This design was run with a modified .lib file in place of the original IHP SG13G2 PDK's. Gate delays, capacitances and power were changed (see the excerpt below), so these are not the results of the original IHP SG13G2. The PDK's .lef, .gds and wire RC files are unchanged.

--- src/rtl/spmmio_pkg.sv ---
// Shared types and constants for the service-processor MMIO fabric.
// Also provides the status-slot word packing used by the fabric.
package spmmio_pkg;

    typedef enum logic [1:0] {
        ST_IDLE = 2'd0,
        ST_WAIT = 2'd1,
        ST_RESP = 2'd2
    } spmmio_state_e;

    localparam int SPMMIO_SLOT_W = 8;
    localparam logic [SPMMIO_SLOT_W-1:0] SPMMIO_STATUS_SLOT = 8'hFF;
    localparam logic [31:0] SPMMIO_ERR_DATA = 32'hFFFF_FFFF;

    function automatic logic [31:0] spmmio_status_word(
        input logic [15:0]              timeouts,
        input logic [SPMMIO_SLOT_W-1:0] last_slot,
        input logic                     unmapped,
        input logic                     timed_out
    );
        return {timeouts, last_slot, 6'b00_0000, unmapped, timed_out};
    endfunction

endpackage

--- src/rtl/spmmio_watchdog.sv ---
// Wait-cycle counter for slave-acknowledged slots; flags when the next
// counted cycle would reach the configured limit.
module spmmio_watchdog (
    input  logic        clk,
    input  logic        reset,
    input  logic        clear,
    input  logic        run,
    input  logic [15:0] limit,
    output logic        expired
);

    logic [15:0] count_r;

    // Wait counter: cleared outside WAIT, saturating increment while running.
    always_ff @(posedge clk or posedge reset) begin
        if (reset) begin
            count_r <= 16'd0;
        end else if (clear) begin
            count_r <= 16'd0;
        end else if (run && (count_r != 16'hFFFF)) begin
            count_r <= count_r + 16'd1;
        end else begin
            count_r <= count_r;
        end
    end

    assign expired = (({1'b0, count_r} + 17'd1) >= {1'b0, limit});

endmodule

--- src/rtl/spmmio_fabric.sv ---
// Service-processor MMIO fabric: decodes adr_i[0:7] to a peripheral slot,
// waits for decoder or peripheral acknowledge, and keeps error status.
module spmmio_fabric
    import spmmio_pkg::*;
#(
    parameter int          NUM_SLOTS      = 8,
    parameter logic [15:0] SLAVE_ACK_MASK = 16'h0008,
    parameter int          TIMEOUT        = 255
) (
    input  logic                      clk,
    input  logic                      reset,
    input  logic [0:23]               adr_i,
    input  logic                      stb_i,
    input  logic                      cyc_i,
    input  logic                      we_i,
    input  logic [0:3]                sel_i,
    input  logic [0:31]               dat_i,
    output logic                      ack_o,
    output logic [0:31]               dat_o,
    output logic                      err_o,
    output logic [0:NUM_SLOTS-1]      slot_cs_o,
    input  logic [0:32*NUM_SLOTS-1]   slot_dat_i,
    input  logic [0:NUM_SLOTS-1]      slot_ack_i
);

    localparam logic [SPMMIO_SLOT_W-1:0] NUM_SLOTS_W = SPMMIO_SLOT_W'(NUM_SLOTS);

    spmmio_state_e              state_r;
    logic [SPMMIO_SLOT_W-1:0]   slot_r;
    logic                       ack_r;
    logic                       err_r;
    logic [0:31]                dat_r;
    logic [15:0]                timeouts_r;
    logic [SPMMIO_SLOT_W-1:0]   last_err_slot_r;
    logic                       sticky_unmapped_r;
    logic                       sticky_timeout_r;

    logic [SPMMIO_SLOT_W-1:0]   idx_s;
    logic [SPMMIO_SLOT_W-1:0]   cur_slot_s;
    logic                       mapped_s;
    logic                       cs_en_s;
    logic [0:31]                sel_dat_s;
    logic                       sel_ack_s;
    logic                       sel_slave_s;
    logic                       expired_s;
    logic                       unused_s;

    assign idx_s      = adr_i[0:7];
    assign mapped_s   = (idx_s < NUM_SLOTS_W);
    // Once in WAIT the latched slot governs, whatever the address does now.
    assign cur_slot_s = (state_r == ST_WAIT) ? slot_r : idx_s;
    assign cs_en_s    = !reset &&
                        (((state_r == ST_IDLE) && cyc_i && stb_i && mapped_s) ||
                         ((state_r == ST_WAIT) && cyc_i));
    assign unused_s   = ^{adr_i[8:23], sel_i, dat_i};

    // Slot select: chip selects plus the addressed slot's data, ack and mask bit.
    always_comb begin
        slot_cs_o   = '0;
        sel_dat_s   = 32'h0000_0000;
        sel_ack_s   = 1'b0;
        sel_slave_s = 1'b0;
        for (int n = 0; n < NUM_SLOTS; n++) begin
            slot_cs_o[n] = cs_en_s && (cur_slot_s == SPMMIO_SLOT_W'(n));
            sel_dat_s    = sel_dat_s |
                           ({32{cur_slot_s == SPMMIO_SLOT_W'(n)}} & slot_dat_i[32*n +: 32]);
            sel_ack_s    = sel_ack_s | (slot_ack_i[n] && (cur_slot_s == SPMMIO_SLOT_W'(n)));
            sel_slave_s  = sel_slave_s | (SLAVE_ACK_MASK[n] && (cur_slot_s == SPMMIO_SLOT_W'(n)));
        end
    end

    spmmio_watchdog u_watchdog (
        .clk     (clk),
        .reset   (reset),
        .clear   (state_r == ST_IDLE),
        .run     (state_r == ST_WAIT),
        .limit   (16'(TIMEOUT)),
        .expired (expired_s)
    );

    // Transaction FSM with registered response and status bookkeeping.
    always_ff @(posedge clk or posedge reset) begin
        if (reset) begin
            state_r           <= ST_IDLE;
            slot_r            <= '0;
            ack_r             <= 1'b0;
            err_r             <= 1'b0;
            dat_r             <= 32'h0000_0000;
            timeouts_r        <= 16'd0;
            last_err_slot_r   <= '0;
            sticky_unmapped_r <= 1'b0;
            sticky_timeout_r  <= 1'b0;
        end else begin
            case (state_r)
                ST_IDLE: begin
                    ack_r <= 1'b0;
                    err_r <= 1'b0;
                    if (cyc_i && stb_i) begin
                        slot_r <= idx_s;
                        if (mapped_s) begin
                            if (!sel_slave_s || sel_ack_s) begin
                                dat_r   <= sel_dat_s;
                                ack_r   <= 1'b1;
                                state_r <= ST_RESP;
                            end else begin
                                state_r <= ST_WAIT;
                            end
                        end else if (idx_s == SPMMIO_STATUS_SLOT) begin
                            dat_r   <= spmmio_status_word(timeouts_r, last_err_slot_r,
                                                          sticky_unmapped_r, sticky_timeout_r);
                            ack_r   <= 1'b1;
                            state_r <= ST_RESP;
                            if (we_i) begin
                                timeouts_r        <= 16'd0;
                                last_err_slot_r   <= '0;
                                sticky_unmapped_r <= 1'b0;
                                sticky_timeout_r  <= 1'b0;
                            end
                        end else begin
                            dat_r             <= 32'h0000_0000;
                            sticky_unmapped_r <= 1'b1;
                            last_err_slot_r   <= idx_s;
                            ack_r             <= 1'b1;
                            state_r           <= ST_RESP;
                        end
                    end
                end
                ST_WAIT: begin
                    if (!cyc_i) begin
                        state_r <= ST_IDLE;
                    end else if (sel_ack_s) begin
                        // A late ack still beats a same-cycle expiry.
                        dat_r   <= sel_dat_s;
                        ack_r   <= 1'b1;
                        state_r <= ST_RESP;
                    end else if (expired_s) begin
                        dat_r            <= SPMMIO_ERR_DATA;
                        ack_r            <= 1'b1;
                        err_r            <= 1'b1;
                        sticky_timeout_r <= 1'b1;
                        last_err_slot_r  <= slot_r;
                        timeouts_r       <= (timeouts_r == 16'hFFFF) ? timeouts_r
                                                                     : timeouts_r + 16'd1;
                        state_r          <= ST_RESP;
                    end
                end
                ST_RESP: begin
                    ack_r   <= 1'b0;
                    err_r   <= 1'b0;
                    state_r <= ST_IDLE;
                end
                default: begin
                    ack_r   <= 1'b0;
                    err_r   <= 1'b0;
                    state_r <= ST_IDLE;
                end
            endcase
        end
    end

    assign ack_o = ack_r;
    assign err_o = err_r;
    assign dat_o = dat_r;

endmodule

--- config.mk ---
export PLATFORM = ihp-sg13g2
export DESIGN_NAME = spmmio_fabric
export DESIGN_NICKNAME = d
export VERILOG_FILES = /design/src/rtl/spmmio_pkg.sv /design/src/rtl/spmmio_watchdog.sv /design/src/rtl/spmmio_fabric.sv
export SDC_FILE = /design/constraint.sdc
export NUM_CORES = 1
export LEC_CHECK = 0
export ABC_AREA = 1
export ABC_CLOCK_PERIOD_IN_PS = 1900
export BUFFER_PORTS_ARGS = -buffer_cell sg13g2_buf_2
export CAP_MARGIN = 10
export CORE_MARGIN = 25
export CORE_UTILIZATION = 40
export CTS_BUF_LIST = sg13g2_buf_16
export DETAILED_ROUTE_END_ITERATION = 12
export GPL_TIMING_DRIVEN = 0
export LIB_FILES = /design/modified/sg13g2_stdcell_typ_1p20V_25C.lib
export PLACE_DENSITY_LB_ADDON = 0.2
export SLEW_MARGIN = 20
export SYNTH_ARGS = -nofsm -noshare
export SYNTH_HDL_FRONTEND = slang
export SYNTH_SLANG_ARGS = --single-unit
--- constraint.sdc ---
create_clock -name clk -period 1.9 [get_ports clk]
set_input_delay 0.19 -clock clk [delete_from_list [all_inputs] [get_ports clk]]
set_output_delay 0.19 -clock clk [all_outputs]
set_load 0.01 [all_outputs]
--- ihp-sg13g2_excerpts/config.mk ---
# Some lines of ihp-sg13g2/config.mk
# A value set with ?= is a default, which the design's own settings replace.
export DONT_USE_CELLS += \
sg13g2_lgcp_1 \
sg13g2_sighold \
sg13g2_slgcp_1 \
sg13g2_dfrbp_2
export IO_PLACER_V ?= Metal2
export IO_PLACER_H ?= Metal3
export MIN_ROUTING_LAYER    ?= Metal2
export MAX_ROUTING_LAYER    ?= Metal5
--- ihp-sg13g2_excerpts/tech.lef ---
# Some lines of ihp-sg13g2/lef/sg13g2_tech.lef
LAYER Metal1
  TYPE ROUTING ;
  DIRECTION HORIZONTAL ;
  PITCH 0.42 ;
  WIDTH 0.16 ;
END Metal1
LAYER Metal2
  TYPE ROUTING ;
  DIRECTION VERTICAL ;
  PITCH 0.48 ;
  WIDTH 0.20 ;
END Metal2
LAYER Metal3
  TYPE ROUTING ;
  DIRECTION HORIZONTAL ;
  PITCH 0.42 ;
  WIDTH 0.20 ;
END Metal3
LAYER Metal4
  TYPE ROUTING ;
  DIRECTION VERTICAL ;
  PITCH 0.48 ;
  WIDTH 0.20 ;
END Metal4
LAYER Metal5
  TYPE ROUTING ;
  DIRECTION HORIZONTAL ;
  PITCH 0.42 ;
  WIDTH 0.20 ;
END Metal5
# Some lines of ihp-sg13g2/lef/sg13g2_stdcell.lef
SITE CoreSite
  CLASS CORE ;
  SIZE 0.48 BY 3.78 ;
END CoreSite
--- ihp-sg13g2_excerpts/setRC.tcl ---
# Some lines of ihp-sg13g2/setRC.tcl
# kohm/um and pF/um, for estimates until the routed wires are extracted.
set_layer_rc -layer Metal2 -resistance 2.53519E-03 -capacitance 1.69121E-04
set_layer_rc -layer Metal3 -resistance 1.54329E-03 -capacitance 1.82832E-04
set_layer_rc -layer Metal4 -resistance 6.31424E-04 -capacitance 1.66454E-04
set_layer_rc -layer Metal5 -resistance 6.84051E-04 -capacitance 8.57431E-05
set_wire_rc -signal -resistance 2.07259E-03 -capacitance 1.73072E-04
set_wire_rc -clock -resistance 2.48603E-03 -capacitance 1.44812E-04
--- ihp-sg13g2_excerpts/modified/cells.lib ---
/* modified .lib (not the original values) */
/* Excerpt of the modified library that the flow read. It holds, for a selection of cell families,
   the type with the most instances after synthesis of the first run. Some cells of the worst setup
   path after synthesis of the first run are included. Some of that path's arcs have their delay
   table, with only the index points near the path's slews and loads. The other tables are samples,
   cut to their first index points. Other cells, attributes and tables are omitted. */
/* /design/modified/sg13g2_stdcell_typ_1p20V_25C.lib (modified) */
library (sg13g2_stdcell_typ_1p20V_25C) {
  delay_model : table_lookup;
  capacitive_load_unit (1,pf);
  leakage_power_unit : "1pW";
  time_unit : "1ns";
  voltage_unit : "1V";
  nom_voltage : 1.2;
  power_lut_template (POWER_7x7ds1) {
    variable_1 : input_transition_time;
    variable_2 : total_output_net_capacitance;
  }
  lu_table_template (TIMING_DELAY_7x7ds1) {
    variable_1 : input_net_transition;
    variable_2 : total_output_net_capacitance;
  }
  power_lut_template (passive_POWER_7x1ds1) {
    variable_1 : input_transition_time;
  }
  cell (sg13g2_a21oi_2) {
    area : 14.5152;
    pin (Y) {
      direction : "output";
      function : "!((A1*A2)+B1)";
      max_capacitance : 0.6;
      timing () {
        related_pin : "A1";
        timing_sense : negative_unate;
        timing_type : combinational;
        cell_fall (TIMING_DELAY_7x7ds1) {
          index_1 ("0.0186, 0.0966");
          index_2 ("0.001, 0.0468");
          values ( \
            "0.0295975, 0.109576", \
            "0.0522536, 0.144041" \
          );
        }
      }
    }
    pin (A1) {
      direction : "input";
      capacitance : 0.00470856;
    }
    pin (A2) {
      direction : "input";
      capacitance : 0.00492503;
    }
    pin (B1) {
      direction : "input";
      capacitance : 0.00456849;
    }
  }
  cell (sg13g2_a22oi_1) {
    area : 10.8486;
    cell_leakage_power : 84.7077;
    pin (Y) {
      direction : "output";
      function : "!((A1*A2)+(B1*B2))";
      max_capacitance : 0.3;
      internal_power () {
        related_pin : "B2";
        rise_power (POWER_7x7ds1) {
          index_1 ("0.0186, 0.0966, 0.174");
          index_2 ("0.001, 0.0234");
          values ( \
            "0.00523956, 0.00573432", \
            "0.00470338, 0.00527649", \
            "0.0048095, 0.00523718" \
          );
        }
      }
    }
    pin (A1) {
      direction : "input";
      capacitance : 0.00251392;
    }
    pin (A2) {
      direction : "input";
      capacitance : 0.00250751;
    }
    pin (B1) {
      direction : "input";
      capacitance : 0.00246067;
    }
    pin (B2) {
      direction : "input";
      capacitance : 0.00244247;
    }
  }
  cell (sg13g2_and2_1) {
    area : 9.072;
    cell_leakage_power : 121.097;
    pin (X) {
      direction : "output";
      function : "(A*B)";
      max_capacitance : 0.3;
      timing () {
        related_pin : "A";
        timing_sense : positive_unate;
        timing_type : combinational;
        cell_rise (TIMING_DELAY_7x7ds1) {
          index_1 ("0.0186, 0.0966");
          index_2 ("0.001, 0.0234, 0.039");
          values ( \
            "0.0570158, 0.116171, 0.153755", \
            "0.084699, 0.144691, 0.18221" \
          );
        }
      }
    }
    pin (A) {
      direction : "input";
      capacitance : 0.00241543;
    }
    pin (B) {
      direction : "input";
      capacitance : 0.00240931;
    }
  }
  cell (sg13g2_buf_1) {
    area : 7.2576;
    cell_leakage_power : 58.468;
    pin (X) {
      direction : "output";
      function : "A";
      max_capacitance : 0.3;
    }
    pin (A) {
      direction : "input";
      capacitance : 0.00192388;
    }
  }
  cell (sg13g2_buf_8) {
    area : 23.5872;
    pin (X) {
      direction : "output";
      function : "A";
      max_capacitance : 2.4;
      timing () {
        related_pin : "A";
        timing_sense : positive_unate;
        timing_type : combinational;
        cell_rise (TIMING_DELAY_7x7ds1) {
          index_1 ("0.0186, 0.0966");
          index_2 ("0.001, 0.1872");
          values ( \
            "0.0530769, 0.122275", \
            "0.0889946, 0.15931" \
          );
        }
      }
    }
    pin (A) {
      direction : "input";
      capacitance : 0.00728091;
    }
  }
  cell (sg13g2_dfrbpq_1) {
    area : 48.9888;
    cell_leakage_power : 234.837;
    pin (Q) {
      direction : "output";
      function : "IQ";
      max_capacitance : 0.3;
      timing () {
        related_pin : "CLK";
        timing_sense : non_unate;
        timing_type : rising_edge;
        cell_fall (TIMING_DELAY_7x7ds1) {
          index_1 ("0.0186, 0.0966");
          index_2 ("0.001, 0.0234, 0.039");
          values ( \
            "0.128057, 0.173568, 0.202297", \
            "0.159272, 0.204888, 0.23373" \
          );
        }
      }
    }
    pin (CLK) {
      direction : "input";
      capacitance : 0.00227114;
      internal_power () {
        rise_power (passive_POWER_7x1ds1) {
          index_1 ("0.0186, 0.0966");
          values ( \
            "0.0195528, 0.0188691" \
          );
        }
      }
    }
    pin (D) {
      direction : "input";
      capacitance : 0.00116409;
    }
    pin (RESET_B) {
      direction : "input";
      capacitance : 0.00417106;
    }
    ff (IQ,IQN) {
      clear : "RESET_B'";
      clocked_on : "CLK";
      next_state : "D";
    }
  }
  cell (sg13g2_inv_1) {
    area : 5.4432;
    cell_leakage_power : 34.0217;
    pin (Y) {
      direction : "output";
      function : "!(A)";
      max_capacitance : 0.3;
    }
    pin (A) {
      direction : "input";
      capacitance : 0.00226529;
    }
  }
  cell (sg13g2_inv_8) {
    area : 18.144;
    pin (Y) {
      direction : "output";
      function : "!(A)";
      max_capacitance : 2.4;
      timing () {
        related_pin : "A";
        timing_sense : negative_unate;
        timing_type : combinational;
        cell_rise (TIMING_DELAY_7x7ds1) {
          index_1 ("0.0186, 0.0966");
          index_2 ("0.001, 0.1872");
          values ( \
            "0.0181282, 0.093937", \
            "0.0333551, 0.140987" \
          );
        }
      }
    }
    pin (A) {
      direction : "input";
      capacitance : 0.0177361;
    }
  }
  cell (sg13g2_mux2_1) {
    area : 18.144;
    cell_leakage_power : 160.12;
    pin (X) {
      direction : "output";
      function : "(!S*A0)+(S*A1)";
      max_capacitance : 0.3;
      timing () {
        related_pin : "A0";
        timing_sense : positive_unate;
        timing_type : combinational;
        cell_rise (TIMING_DELAY_7x7ds1) {
          index_1 ("0.0186, 0.0966");
          index_2 ("0.001, 0.0234");
          values ( \
            "0.0629876, 0.119291", \
            "0.0913016, 0.14787" \
          );
        }
      }
    }
    pin (A0) {
      direction : "input";
      capacitance : 0.002002;
    }
    pin (A1) {
      direction : "input";
      capacitance : 0.00207692;
    }
    pin (S) {
      direction : "input";
      capacitance : 0.00363622;
    }
  }
  cell (sg13g2_nand2_1) {
    area : 7.2576;
    cell_leakage_power : 56.8719;
    pin (Y) {
      direction : "output";
      function : "!(A*B)";
      max_capacitance : 0.3;
      internal_power () {
        related_pin : "B";
        rise_power (POWER_7x7ds1) {
          index_1 ("0.0186, 0.0966, 0.174");
          index_2 ("0.001, 0.0234, 0.039");
          values ( \
            "0.0031074, 0.00334243, 0.00330312", \
            "0.00286439, 0.00312558, 0.00313386", \
            "0.00304971, 0.00302734, 0.00308646" \
          );
        }
      }
    }
    pin (A) {
      direction : "input";
      capacitance : 0.00242418;
    }
    pin (B) {
      direction : "input";
      capacitance : 0.00250162;
    }
  }
  cell (sg13g2_nand2_2) {
    area : 10.8864;
    pin (Y) {
      direction : "output";
      function : "!(A*B)";
      max_capacitance : 0.6;
      timing () {
        related_pin : "A";
        timing_sense : negative_unate;
        timing_type : combinational;
        cell_rise (TIMING_DELAY_7x7ds1) {
          index_1 ("0.0186, 0.0966");
          index_2 ("0.001, 0.0468, 0.078");
          values ( \
            "0.0208537, 0.088427, 0.132667", \
            "0.0397513, 0.131939, 0.177715" \
          );
        }
      }
    }
    pin (A) {
      direction : "input";
      capacitance : 0.00469696;
    }
    pin (B) {
      direction : "input";
      capacitance : 0.00479903;
    }
  }
  cell (sg13g2_nor2_1) {
    area : 7.2576;
    cell_leakage_power : 57.2172;
    pin (Y) {
      direction : "output";
      function : "!(A+B)";
      max_capacitance : 0.3;
    }
    pin (A) {
      direction : "input";
      capacitance : 0.00288865;
    }
    pin (B) {
      direction : "input";
      capacitance : 0.00277311;
    }
  }
  cell (sg13g2_nor2b_2) {
    area : 12.7008;
    pin (Y) {
      direction : "output";
      function : "!(A+!B_N)";
      max_capacitance : 0.6;
      timing () {
        related_pin : "A";
        timing_sense : negative_unate;
        timing_type : combinational;
        cell_rise (TIMING_DELAY_7x7ds1) {
          index_1 ("0.0186, 0.0966");
          index_2 ("0.001, 0.0468");
          values ( \
            "0.0304147, 0.165249", \
            "0.0507922, 0.200221" \
          );
        }
      }
    }
    pin (A) {
      direction : "input";
      capacitance : 0.00538807;
    }
    pin (B_N) {
      direction : "input";
      capacitance : 0.00254645;
    }
  }
  cell (sg13g2_o21ai_1) {
    area : 9.072;
    cell_leakage_power : 92.4472;
    pin (Y) {
      direction : "output";
      function : "!((A1+A2)*B1)";
      max_capacitance : 0.3;
      timing () {
        related_pin : "A1";
        timing_sense : negative_unate;
        timing_type : combinational;
        cell_rise (TIMING_DELAY_7x7ds1) {
          index_1 ("0.0186, 0.0966, 0.174");
          index_2 ("0.001, 0.0234, 0.039");
          values ( \
            "0.0661731, 0.221391, 0.327674", \
            "0.0943948, 0.253472, 0.360035", \
            "0.112745, 0.280927, 0.387881" \
          );
        }
      }
    }
    pin (A1) {
      direction : "input";
      capacitance : 0.00236009;
    }
    pin (A2) {
      direction : "input";
      capacitance : 0.00233842;
    }
    pin (B1) {
      direction : "input";
      capacitance : 0.00224674;
    }
  }
  cell (sg13g2_xnor2_1) {
    area : 14.5152;
    cell_leakage_power : 138.285;
    pin (Y) {
      direction : "output";
      function : "!(A^B)";
      max_capacitance : 0.3;
      timing () {
        related_pin : "A";
        timing_sense : non_unate;
        timing_type : combinational;
        cell_rise (TIMING_DELAY_7x7ds1) {
          index_1 ("0.0186, 0.0966, 0.174");
          index_2 ("0.001, 0.0234");
          values ( \
            "0.069083, 0.236747", \
            "0.104061, 0.2776", \
            "0.12579, 0.312886" \
          );
        }
      }
    }
    pin (A) {
      direction : "input";
      capacitance : 0.00444121;
    }
    pin (B) {
      direction : "input";
      capacitance : 0.00401976;
    }
  }
}
Results with the modified .lib:
== The excerpt's cells in the synthesized netlist of the first run ==
{| class="wikitable"
|+ Cells by type
! library cell !! number !! area of all instances (um2)
|-
| a22oi_1 || 129 || 1399.5
|-
| dfrbpq_1 || 86 || 4213.0
|-
| nand2_1 || 65 || 471.7
|-
| nor2_1 || 55 || 399.2
|-
| inv_1 || 55 || 299.4
|-
| o21ai_1 || 47 || 426.4
|-
| buf_1 || 44 || 319.3
|-
| a21oi_2 || 30 || 435.5
|-
| nand2_2 || 24 || 261.3
|-
| buf_8 || 8 || 188.7
|-
| nor2b_2 || 4 || 50.8
|-
| and2_1 || 3 || 27.2
|-
| mux2_1 || 2 || 36.3
|-
| inv_8 || 1 || 18.1
|-
| xnor2_1 || 1 || 14.5
|-
| types not in the excerpt (19) || 262 || 2670.8
|-
| total || 816 || 11231.7
|}

== Cell delays on the worst setup path before layout of the first run ==
No wires, ideal clock.

* Kind: register to register
* Launch clock arrival: 0.0000 ns

{| class="wikitable"
|+ Arc by arc
! library cell !! arc !! edges !! slew at the input (ns) !! fanout !! output load (pF) !! cell delay (ns) !! arrival at the output (ns)
|-
| dfrbpq_1 || CLK -> Q || rise -> fall || 0.0000 || 1 || 0.0072 || 0.1331 || 0.1331
|-
| buf_8 || A -> X || fall -> fall || 0.0267 || 5 || 0.0366 || 0.0755 || 0.2086
|-
| inv_8 || A -> Y || fall -> rise || 0.0280 || 4 || 0.0123 || 0.0248 || 0.2334
|-
| nand2_2 || A -> Y || rise -> fall || 0.0176 || 5 || 0.0174 || 0.0646 || 0.2980
|-
| buf_8 || A -> X || fall -> fall || 0.0654 || 10 || 0.0263 || 0.0896 || 0.3876
|-
| a21oi_1 || A1 -> Y || fall -> rise || 0.0256 || 1 || 0.0025 || 0.0474 || 0.4351
|-
| nand2_1 || A -> Y || rise -> fall || 0.0410 || 1 || 0.0052 || 0.0564 || 0.4914
|-
| nor2_2 || B -> Y || fall -> rise || 0.0464 || 6 || 0.0193 || 0.0971 || 0.5885
|-
| nand2_2 || A -> Y || rise -> fall || 0.0985 || 4 || 0.0184 || 0.0972 || 0.6858
|-
| nor2b_2 || A -> Y || fall -> rise || 0.0790 || 1 || 0.0074 || 0.0666 || 0.7524
|-
| buf_8 || A -> X || rise -> rise || 0.0585 || 7 || 0.0158 || 0.0770 || 0.8294
|-
| nand2_1 || A -> Y || rise -> fall || 0.0222 || 1 || 0.0046 || 0.0474 || 0.8767
|-
| nand2_2 || B -> Y || fall -> rise || 0.0398 || 1 || 0.0055 || 0.0389 || 0.9156
|-
| nor2_2 || B -> Y || rise -> fall || 0.0291 || 2 || 0.0094 || 0.0334 || 0.9490
|-
| nand2_2 || A -> Y || fall -> rise || 0.0308 || 3 || 0.0076 || 0.0340 || 0.9830
|-
| nand2b_2 || A_N -> Y || rise -> rise || 0.0315 || 3 || 0.0075 || 0.0858 || 1.0688
|-
| nor2b_1 || B_N -> Y || rise -> rise || 0.0343 || 1 || 0.0023 || 0.0852 || 1.1540
|-
| buf_2 || A -> X || rise -> rise || 0.0500 || 6 || 0.0140 || 0.0866 || 1.2407
|-
| and2_1 || A -> X || rise -> rise || 0.0394 || 1 || 0.0074 || 0.0814 || 1.3220
|-
| buf_8 || A -> X || rise -> rise || 0.0382 || 6 || 0.0441 || 0.0782 || 1.4002
|-
| buf_8 || A -> X || rise -> rise || 0.0342 || 10 || 0.0466 || 0.0773 || 1.4775
|-
| a21oi_2 || A1 -> Y || rise -> fall || 0.0352 || 1 || 0.0012 || 0.0347 || 1.5122
|}

* Arrival: 1.5122 ns
* Data required time: 1.8010 ns
* Slack: 0.2888 ns

Results with the modified .lib:
==> results of run 1 <==
## cell families after synthesis
| logic type | after synthesis | synth area share [%] |
|---|---|---|
| flip-flops | 86 | 37.5 |
| buffers and inverters | 130 | 9.90 |
| AO/OA/AOI/OAI | 318 | 29.6 |
| XOR/XNOR | 1 | 0.129 |
| AND/OR/NAND/NOR | 279 | 22.5 |
| multiplexers | 2 | 0.323 |
## tightest hold or removal path, cell delays in order
cell and delay, ns:
buf_2 0.06, inv_1 0.04, a21oi_1 0.04
## routing by layer
| layer | vias up | track usage (%) | part of all wire, % | routed length, µm |
|---|---|---|---|---|
| Metal1 | 4014 | - | - | - |
| Metal2 | 4001 | 30.4 | 48 | 23100 |
| Metal3 | 445 | 21.5 | 46 | 22200 |
| Metal4 | 18 | 0.496 | 6.6 | 3200 |
| Metal5 | - | 0 | 0.27 | 131 |
## final cells by class
| class | count | area [µm²] |
|---|---|---|
| buffer | 63 | 771 |
| clock buffer | 17 | 771 |
| clock inverter | 10 | 54.4 |
| fill | 1478 | 10500 |
| inverter | 60 | 356 |
| multi-input combinational | 600 | 6050 |
| sequential | 86 | 4220 |
| timing repair buffer | 473 | 4380 |
## final timing paths
check,slack (ns),end
max,-0.06,dat_o[15]
min,0.18,slot_r[0]
max reg2reg,-0.06,dat_o[15]
min reg2reg,0.23,dat_o[27]
max in group asynchronous,1.04,timeouts_r[2]
min in group asynchronous,0.45,u_watchdog.count_r[0]
## repair_timing
action	4_1_cts	5_1_grt
setup endpoints to repair	66	73
resized for setup	52	68
setup buffers	24	64
pin swaps	14	33
## report_power, final
part	switching [mW]	internal (mW)	total (mW)
Combinational	0.302	0.644	0.946
Clock	0.536	2.41	2.94
Sequential	0.0568	4.67	4.72
Total	0.894	7.72	8.61
## per-stage QoR
step | area, µm² | total power [mW]
2_1_floorplan | 11200 | 5.02
3_3_place_gp | 14100 | 5.55
3_5_place_dp | 14600 | 5.56
4_1_cts | 15900 | 8.52
5_1_grt | 16600 | 8.74
6_report | 16600 | 8.61
## sequential cells by signal, summed over array words and instances (netlist names)
name and count:
dat_o 32, timeouts_r 16, u_watchdog.count_r 16, last_err_slot_r 8, slot_r 8, state_r 2
ack_o 1, err_o 1, sticky_timeout_r 1, sticky_unmapped_r 1
## Yosys cell counts (all sizes together)
| cell | count |
|---|---|
| a21o | 12 |
| a21oi | 129 |
| a221oi | 1 |
| a22oi | 129 |
| and2 | 3 |
| and3 | 1 |
| and4 | 1 |
| buf | 70 |
| dfrbpq | 86 |
| inv | 60 |
| mux2 | 2 |
| nand2 | 89 |
| nand2b | 4 |
| nand3 | 28 |
| nand4 | 46 |
| nor2 | 63 |
| nor2b | 20 |
| nor3 | 21 |
| nor4 | 3 |
| o21ai | 47 |
| xnor2 | 1 |
## cells in the final DEF (no fill, tap or decap), drive strengths merged, types with 3 or more instances in the layout
cell type	synthesis	routed
nor2b	20	20
and2	3	3
buf	70	553
nand4	46	46
nand2	89	89
inv	60	70
nand3	28	28
dfrbpq	86	86
o21ai	47	47
nor2	63	63
nor3	21	21
a21oi	129	129
a21o	12	12
nor4	3	3
a22oi	129	129
nand2b	4	4
==> impl_metrics.json, run 1 <==
{
  "status": "complete, but fails checks",
  "violations": "max-fanout violations, negative setup slack",
  "clock_sinks": 86,
  "tightest_slew_ns": 0.282,
  "vias_per_cell": 6.48,
  "path_clk_slew_ns": 0.02,
  "vias": 8478,
  "grt_pass1_vias": 8262,
  "critPathLaunchType": "register",
  "cts_made_buffers": 17,
  "cts_max_path_buffers": 2,
  "critical_path_class": "reg -> reg",
  "hold_viol": 0,
  "n_tap_cell": 0,
  "hold_slack_ns": 0.180,
  "drive_above_1_share_pct": 39.7,
  "clk_latency_ns": 0.19,
  "synth_cell_types": 34,
  "ys_seq_elements": 86,
  "drt_iter0_markers": 610,
  "timing.rr.start": "timeouts_r[0]",
  "areaGrowthSynthToFinish_pct": 47.8,
  "critical_path.max_fanout": 4,
  "fin_crit_ns": 1.96,
  "fin_setup_tns_ns": -0.0607,
  "io_pins": 371,
  "path_delay_family": "buffers and inverters",
  "drt_pass1_iterations": 4,
  "dp_hpwl_um": 39800,
  "avgSynthCellArea_um2": 13.8,
  "fp.dieH_um": 218,
  "die_w_um": 218,
  "relSlewSlack_pct": 88.7,
  "power_leakage_nw": 531,
  "worstSetupStartpoint": "timeouts_r[0]",
  "cts_tree": "done",
  "die_area_um2": 47400,
  "wl_per_cell_um": 37.2,
  "critPathArrivalTime_ns": 2.05,
  "reg2reg_depth": 25,
  "final_core_util_pct": 61.2,
  "synthesis.nets": 1145,
  "antenna_found_initial": 0,
  "finalNonFillerCells": 1309,
  "min_from": "adr_i[7]",
  "timing.final.ws_setup_ns": -0.0607,
  "max_clock_freq_ghz": 0.510,
  "yosysTopAreaCell": "dfrbpq_1",
  "start_util_pct": 41.4,
  "postRouteWirelength_um": 48700,
  "h-tree-depth": 4,
  "end_kind": "register",
  "syn-cell-area_um2": 11200,
  "setup_viol": 1,
  "route.detailed.drc": 0,
  "grt_max_degree": 17,
  "min_period_over_period_pct": 103,
  "synth.area.top_cells": "dfrbpq_1 (38%), a22oi_1 (12%), a21oi_1 (8.0%)",
  "final_nets": 1630,
  "grt_pass1_wl_um": 66800,
  "place_inst": 1201,
  "ir_drop_v": 0.0195,
  "hold_depth": 3,
  "required_ns": 1.99,
  "port-buffer-count": 318,
  "synthCells": 816,
  "critPathBufInv": 22,
  "cpMostUsedCell": "buf_1",
  "crit_cells": 25,
  "gp_congestion": 0.620,
  "hold_buffers": 0,
  "hp-class": "in -> reg",
  "powerDensity_nw_per_um2": 519,
  "drv_fanout": 1,
  "cts-root-buf": "buf_16",
  "place_ws_ns": -0.504,
  "grt_setup_unrepaired": "true",
  "core_area_um2": 27200,
  "slew_viol_final": 0,
  "grt_usage_pct": 12.9,
  "grt-ovfl-total": 0,
  "clock_skew_ns": 0.00646,
  "rows": 43,
  "synth_top_area_share_pct": 37.5,
  "n_antenna_cell": 0,
  "critPathSlowestCell": "dfrbpq_2",
  "antenna_left": 0,
  "maxCapViolCount": 0,
  "ys_seq_area_share_pct": 37.5,
  "yosysWarnings": 1,
  "critPathMaxStageDelay_ns": 0.16
}
No activity file was read; power rests on OpenSTA's default activity.
==> run 2, diff against run 1 <==
CTS_BUF_LIST = unset   (was sg13g2_buf_16)
Results with the modified .lib:
==> run 2 against run 1 <==
Effect of this change:
- the flow still finishes with violations (max-fanout violations, negative setup slack)
- worst hold slack worse by 0.072 ns
- wire length is essentially flat
- register-to-register slack improved by 0.02 ns
- core utilization is 0.25 points lower
- die area unchanged
- non-clock buffer count shrank 7
- highest routed layer unchanged
==> impl_metrics.json, run 2 (synthesis results as in run 1) <==
{
  "route.detailed.drc": 0,
  "finalNonFillerCells": 1302,
  "timing.rr.start": "timeouts_r[0]",
  "hp-class": "in -> reg",
  "violations": "max-fanout violations, negative setup slack",
  "grt_pass1_wl_um": 66900,
  "p_switching_uw": 901,
  "hold_viol": 0,
  "fillers": 1492,
  "start_util_pct": 41.4,
  "clk_latency_ns": 0.26,
  "cts_made_buffers": 17,
  "antenna_found_initial": 0,
  "grt_pass1_vias": 8257,
  "crit_path_end": "dat_o[15]",
  "path_clk_slew_ns": 0.03,
  "cts-root-buf": "buf_8",
  "critPathLaunchType": "register",
  "final_core_util_pct": 60.9,
  "io_pins": 371,
  "powerDensity_nw_per_um2": 516,
  "drive_above_1_share_pct": 40.2,
  "vias_per_cell": 6.50,
  "areaGrowthSynthToFinish_pct": 47.2,
  "antenna_left": 0,
  "regArea_um2": 4220,
  "hold_buffers": 0,
  "pwr-share-seq_pct": 55.3,
  "reg2reg_depth": 25,
  "end_kind": "register",
  "fp.dieH_um": 218,
  "worstSetupStartpoint": "timeouts_r[0]",
  "p_int_mw": 7.63,
  "p_comb_share_pct": 11.0,
  "fin_setup_tns_ns": -0.0452,
  "h-tree-depth": 4,
  "required_ns": 2.06,
  "cts_max_path_buffers": 2,
  "place_area_um2": 14600,
  "maxCapViolCount": 0,
  "n_tap_cell": 0,
  "critPathMaxStageDelay_ns": 0.17,
  "status": "complete, but fails checks",
  "port-buffer-count": 318,
  "setup_viol": 1,
  "place_ws_ns": -0.504,
  "drv_fanout": 1,
  "timing.final.ws_setup_ns": -0.0452,
  "die_area_um2": 47400,
  "die_w_um": 218,
  "grt_usage_pct": 12.9,
  "rrSetupSlack_ns": -0.05,
  "gp_congestion": 0.620,
  "mostFrequentLayoutCell": "buf_2",
  "n_antenna_cell": 0,
  "min_period_over_period_pct": 102,
  "cts_tree": "done",
  "critPathArrivalTime_ns": 2.11,
  "largest_register_ffs": 32,
  "grt_setup_unrepaired": "true",
  "relSlewSlack_pct": 88.7,
  "rows": 43,
  "p_sw_share_pct": 10.6,
  "final_area_um2": 16500,
  "vias": 8463,
  "critical_path_class": "reg -> reg",
  "p_clk_share_pct": 33.7,
  "multiInputGateArea_um2": 6050,
  "r2r-end": "dat_o[15]",
  "critPathSlowestCell": "dfrbpq_2",
  "clock_skew_ns": 0.00507,
  "power_leakage_nw": 533,
  "mostFrequentLayoutCells": "buf_2 (355), buf_1 (141), a22oi_1 (129)",
  "drt_iter0_markers": 611,
  "dp_hpwl_um": 39800,
  "grt_max_degree": 17,
  "final_nets": 1623,
  "max_clock_freq_ghz": 0.514,
  "min_from": "adr_i[7]",
  "critical_path.max_fanout": 4,
  "postRouteWirelength_um": 48600,
  "drt_pass1_iterations": 5,
  "cpMostUsedCell": "buf_1",
  "ir_drop_v": 0.0201,
  "clock_sinks": 86,
  "grt-ovfl-total": 0,
  "fin_crit_ns": 1.95,
  "core_area_um2": 27200,
  "place_inst": 1201,
  "slew_viol_final": 0,
  "wl_per_cell_um": 37.4,
  "tightest_slew_ns": 0.284
}
-- run 2: cell types whose count changed in the layout (fill, tap and decap cells not counted) --
cell	change
a21oi_2	-1
buf_1	-10
inv_1	-1
buf_16	-1
buf_2	+1
buf_4	+3
dfrbpq_2	+1
a21oi_1	+1
inv_2	+1
dfrbpq_1	-1
-- run 2: how the worst min path moves through the flow --
stage                     slack (ns)              to  cells after the start
after CTS                       0.10       slot_r[0]                      3
after global routing            0.10       slot_r[0]                      3
after detailed placement        0.22       dat_o[25]                      2
final                           0.11       slot_r[0]                      3
after global placement          0.22       dat_o[25]                      2
after floorplan                 0.22  timeouts_r[15]                      2
-- run 2: cell type report --
cell class	count	share of cell area [%]
multi-input combinational	600	36.6
clock inverter	10	0.329
timing repair buffer	464	26.0
clock buffer	17	4.53
sequential	86	25.5
inverter	60	2.16
buffer	65	4.85
-- run 2: per-layer routing --
| layer | global-route usage [%] | up-vias | routed length (µm) | part of all wire, % |
|---|---|---|---|---|
| Metal3 | 21.5 | 460 | 22100 | 46 |
| Metal2 | 30.6 | 3983 | 23200 | 48 |
| Metal1 | - | 4004 | - | - |
| Metal5 | 0 | - | 132 | 0.27 |
| Metal4 | 0.496 | 16 | 3150 | 6.5 |
-- run 2: power groups by stage --
| stage | Clock [mW] | Sequential [mW] | Combinational [mW] |
|---|---|---|---|
| floorplan | 0 | 4.77 | 0.259 |
| global placement | 0 | 4.77 | 0.783 |
| detailed placement | 0 | 4.75 | 0.814 |
| CTS | 2.88 | 4.72 | 0.856 |
| global route | 2.95 | 4.73 | 0.988 |
| finish | 2.88 | 4.72 | 0.937 |
-- run 2: per-stage QoR --
step	hold WS [ns]	power [mW]
after floorplan	0.219	5.02
after global placement	0.218	5.55
after detailed placement	0.220	5.56
after CTS	0.100	8.45
after global routing	0.104	8.67
final	0.107	8.54
-- run 2: critical path, delay by kind of cell, from the launching register on --
family                 cells  cell delay (ns)
AO/OA/AOI/OAI              3             0.22
buffers and inverters     22             1.45
flip-flops                 1             0.17
-- run 2: what timing repair did --
| action | 4_1_cts | 5_1_grt |
|---|---|---|
| gates cloned | 0 | 0 |
| setup buffers | 27 | 52 |
| pin swaps | 17 | 31 |
| gates resized for setup | 55 | 71 |
| endpoints found under the setup margin | 66 | 72 |
==> run 3, diff against run 2 <==
ABC_AREA = 0   (was 1)
REMOVE_ABC_BUFFERS = 1   (was unset)
SLEW_MARGIN = 0   (was 20)
Results with the modified .lib:
==> run 3 against run 2 <==
Effect of this change:
- the flow finishes with violations (max-fanout violations)
- first-iteration DRC count is 18% lower
- synthesized cell count decreased by 6.1%
- largest power group unchanged
- synthesized area shrank 1.9%
- flip-flop and latch count stayed put
- wire length is 14% lower
- largest cell class unchanged
- sequential share of layout area is 2.9 points higher
==> impl_metrics.json, run 3 <==
{
  "avgSynthCellArea_um2": 14.4,
  "ys_seq_area_share_pct": 38.2,
  "grt_usage_pct": 11.4,
  "clock_sinks": 86,
  "path_delay_family": "buffers and inverters",
  "hold_depth": 3,
  "ir_drop_v": 0.0176,
  "grt_max_degree": 17,
  "p_sw_share_pct": 10.0,
  "wl_metal4_um": 1550,
  "critPathLaunchType": "register",
  "reg2reg_depth": 14,
  "cpMostUsedCell": "buf_4",
  "h-tree-depth": 4,
  "vias_per_cell": 6.60,
  "cts_tree": "done",
  "dp_hpwl_um": 34500,
  "mostFrequentLayoutCell": "buf_2",
  "critPathMaxStageDelay_ns": 0.16,
  "synth_cell_types": 34,
  "status": "complete, but fails checks",
  "grt_pass1_vias": 7460,
  "grt-ovfl-total": 0,
  "min_to": "dat_o[6]",
  "ys_seq_elements": 86,
  "core_area_um2": 26800,
  "cp_cell_sequence": "buf_1 > nor2b_2 > buf_8 > buf_4 > or4_1 > a22oi_1 > buf_8 > a21oi_2 > nand3_1 > a21oi_2 > buf_2 > buf_4 > buf_4 > a22oi_1",
  "min_period_over_period_pct": 94.3,
  "largest_register_ffs": 32,
  "grt_pass1_wl_um": 59400,
  "end_kind": "register",
  "drv_fanout": 1,
  "cts_max_path_buffers": 2,
  "synth_compound_area_share_pct": 27.3,
  "maxCapViolCount": 0,
  "fillers": 1547,
  "fin_crit_ns": 1.79,
  "cts-root-buf": "buf_8",
  "p_int_mw": 7.56,
  "timing.rr.start": "state_r[1]",
  "synth.area.top_cells": "dfrbpq_1 (38%), a22oi_1 (15%), o21ai_1 (4.7%)",
  "drt_iter0_markers": 500,
  "gp_congestion": 0.652,
  "vias": 7521,
  "postRouteWirelength_um": 41800,
  "relSlewSlack_pct": 88.3,
  "drt_pass1_iterations": 4,
  "yosysWarnings": 1,
  "die_area_um2": 46700,
  "metal3_length_um": 21000,
  "mostFrequentLayoutCells": "buf_2 (347), a22oi_1 (148), dfrbpq_1 (85)",
  "die_w_um": 216,
  "setup_viol": 0,
  "place_area_um2": 13600,
  "path_clk_slew_ns": 0.03,
  "place_ws_ns": -1.14,
  "route.detailed.drc": 0,
  "p_switching_uw": 842,
  "max_clock_freq_ghz": 0.558,
  "n_antenna_cell": 0,
  "report.power.total_mw": 8.40,
  "syn-cell-area_um2": 11000,
  "violations": "max-fanout violations",
  "clock_skew_ns": 0.00745,
  "final_area_um2": 14800,
  "hold_viol": 0,
  "synthCells": 766,
  "required_ns": 2.05,
  "synthMuxAreaShare_pct": 1.99,
  "r2r-end": "dat_o[19]",
  "start_util_pct": 41.1,
  "tightest_slew_ns": 0.293,
  "synth_xor_area_share_pct": 0,
  "critical_path_class": "reg -> reg",
  "cts_made_buffers": 17,
  "synthFlopType": "dfrbpq_1",
  "min_from": "slot_dat_i[166]",
  "port-buffer-count": 318,
  "p_clk_share_pct": 34.1,
  "hp-class": "in -> reg",
  "drive_above_1_share_pct": 34.4,
  "timing.final.ws_setup_ns": 0.108,
  "p_comb_share_pct": 9.4,
  "antenna_found_initial": 0,
  "powerDensity_nw_per_um2": 567,
  "antenna_left": 0,
  "pwr-share-seq_pct": 56.5,
  "critPathArrivalTime_ns": 1.94,
  "slew_viol_final": 0,
  "rrSetupSlack_ns": 0.11,
  "wl_per_cell_um": 36.6,
  "areaGrowthSynthToFinish_pct": 34.4,
  "io_pins": 371,
  "synth_comb_area_leader": "compound AO/OA/AOI/OAI gates",
  "power_leakage_nw": 582,
  "clk_latency_ns": 0.26,
  "synth_top_area_share_pct": 38.2,
  "rows": 43,
  "hold_slack_ns": 0.121,
  "critPathBufInv": 7,
  "critical_path.max_fanout": 8,
  "yosysMostFrequentCell": "a22oi_1",
  "wl_metal2_um": 19200,
  "final_nets": 1461,
  "yosysTopAreaCell": "dfrbpq_1",
  "synth_simple_gate_area_share_pct": 20.9,
  "synth_common_cells": "a22oi_1 (148), dfrbpq_1 (86), nand2_1 (59)",
  "n_tap_cell": 0,
  "critPathSlowestCell": "nand3_1",
  "fp.dieH_um": 216
}
run 3: changes by cell type after synthesis, moves of 11 or more:
cell      delta
a21oi_1     -75
a221oi_1    +29
a21oi_2     -25
nand2_2     -24
nor2_1      -23
a22oi_1     +19
and2_1      +17
nor2b_1     -14
nand4_1     -11
nor3_1      -11
run 3: cells by family after synthesis:
family / Yosys count
compound gates: 277
buf+inv: 145
flops: 86
mux: 12
simple gates: 246
run 3: worst register-to-register path, stage delays in order, from the launching register on:
cell      delay [ns]
dfrbpq_1        0.14
buf_1           0.14
nor2b_2         0.12
buf_8           0.10
buf_4           0.10
or4_1           0.09
a22oi_1         0.10
buf_8           0.10
a21oi_2         0.11
nand3_1         0.16
a21oi_2         0.12
buf_2           0.12
buf_4           0.12
buf_4           0.11
a22oi_1         0.06
run 3: area by class of cell:
class	count	area, µm²	share of cell area (%)
multi-input combinational	535	5550	37.4
sequential	86	4210	28.4
timing repair buffer	434	3940	26.6
clock buffer	17	749	5.06
inverter	58	316	2.13
clock inverter	10	54.4	0.367
run 3: layer usage:
layer / vias up / track usage (%) / share of wire (%)
Metal2: 3590 / 25.2 / 46
Metal4: 11 / 0.231 / 3.7
Metal3: 256 / 20.5 / 50
Metal1: 3664 / - / -
Metal5: - / 0 / 0.19
run 3: worst max-delay path by stage:
| stage | startpoint | cells past startpoint | endpoint |
|---|---|---|---|
| 2_1_floorplan | state_r[0] | 7 | dat_o[24] |
| 4_1_cts | state_r[0] | 15 | dat_o[19] |
| 6_report | state_r[1] | 14 | dat_o[19] |
| 3_3_place_gp | state_r[0] | 7 | dat_o[24] |
| 3_5_place_dp | state_r[0] | 17 | dat_o[7] |
| 5_1_grt | state_r[1] | 14 | dat_o[19] |
run 3: timing repair:
item | in CTS | in global routing
resized for setup | 42 | 16
setup endpoints to repair | 69 | 45
gates cloned | 0 | 0
setup buffers | 14 | 10
hold buffers | 0 | 0
pin swaps | 8 | 9
run 3: power groups by stage:
stage               combinational [mW]  sequential [mW]  clock [mW]
floorplan                        0.213             4.79           0
global placement                 0.728             4.80           0
detailed placement               0.763             4.78           0
CTS                              0.780             4.75        2.88
global route                     0.836             4.76        2.95
finish                           0.788             4.75        2.86
run 3: per-stage QoR:
step	std cells	util [%]	setup TNS, ns
2_1_floorplan	679	-	-10.51
3_3_place_gp	997	48.3	-145.99
3_5_place_dp	1092	50.8	-53.21
4_1_cts	1131	54.7	0
5_1_grt	1140	55.2	-0.00524
6_report	1140	55.2	0
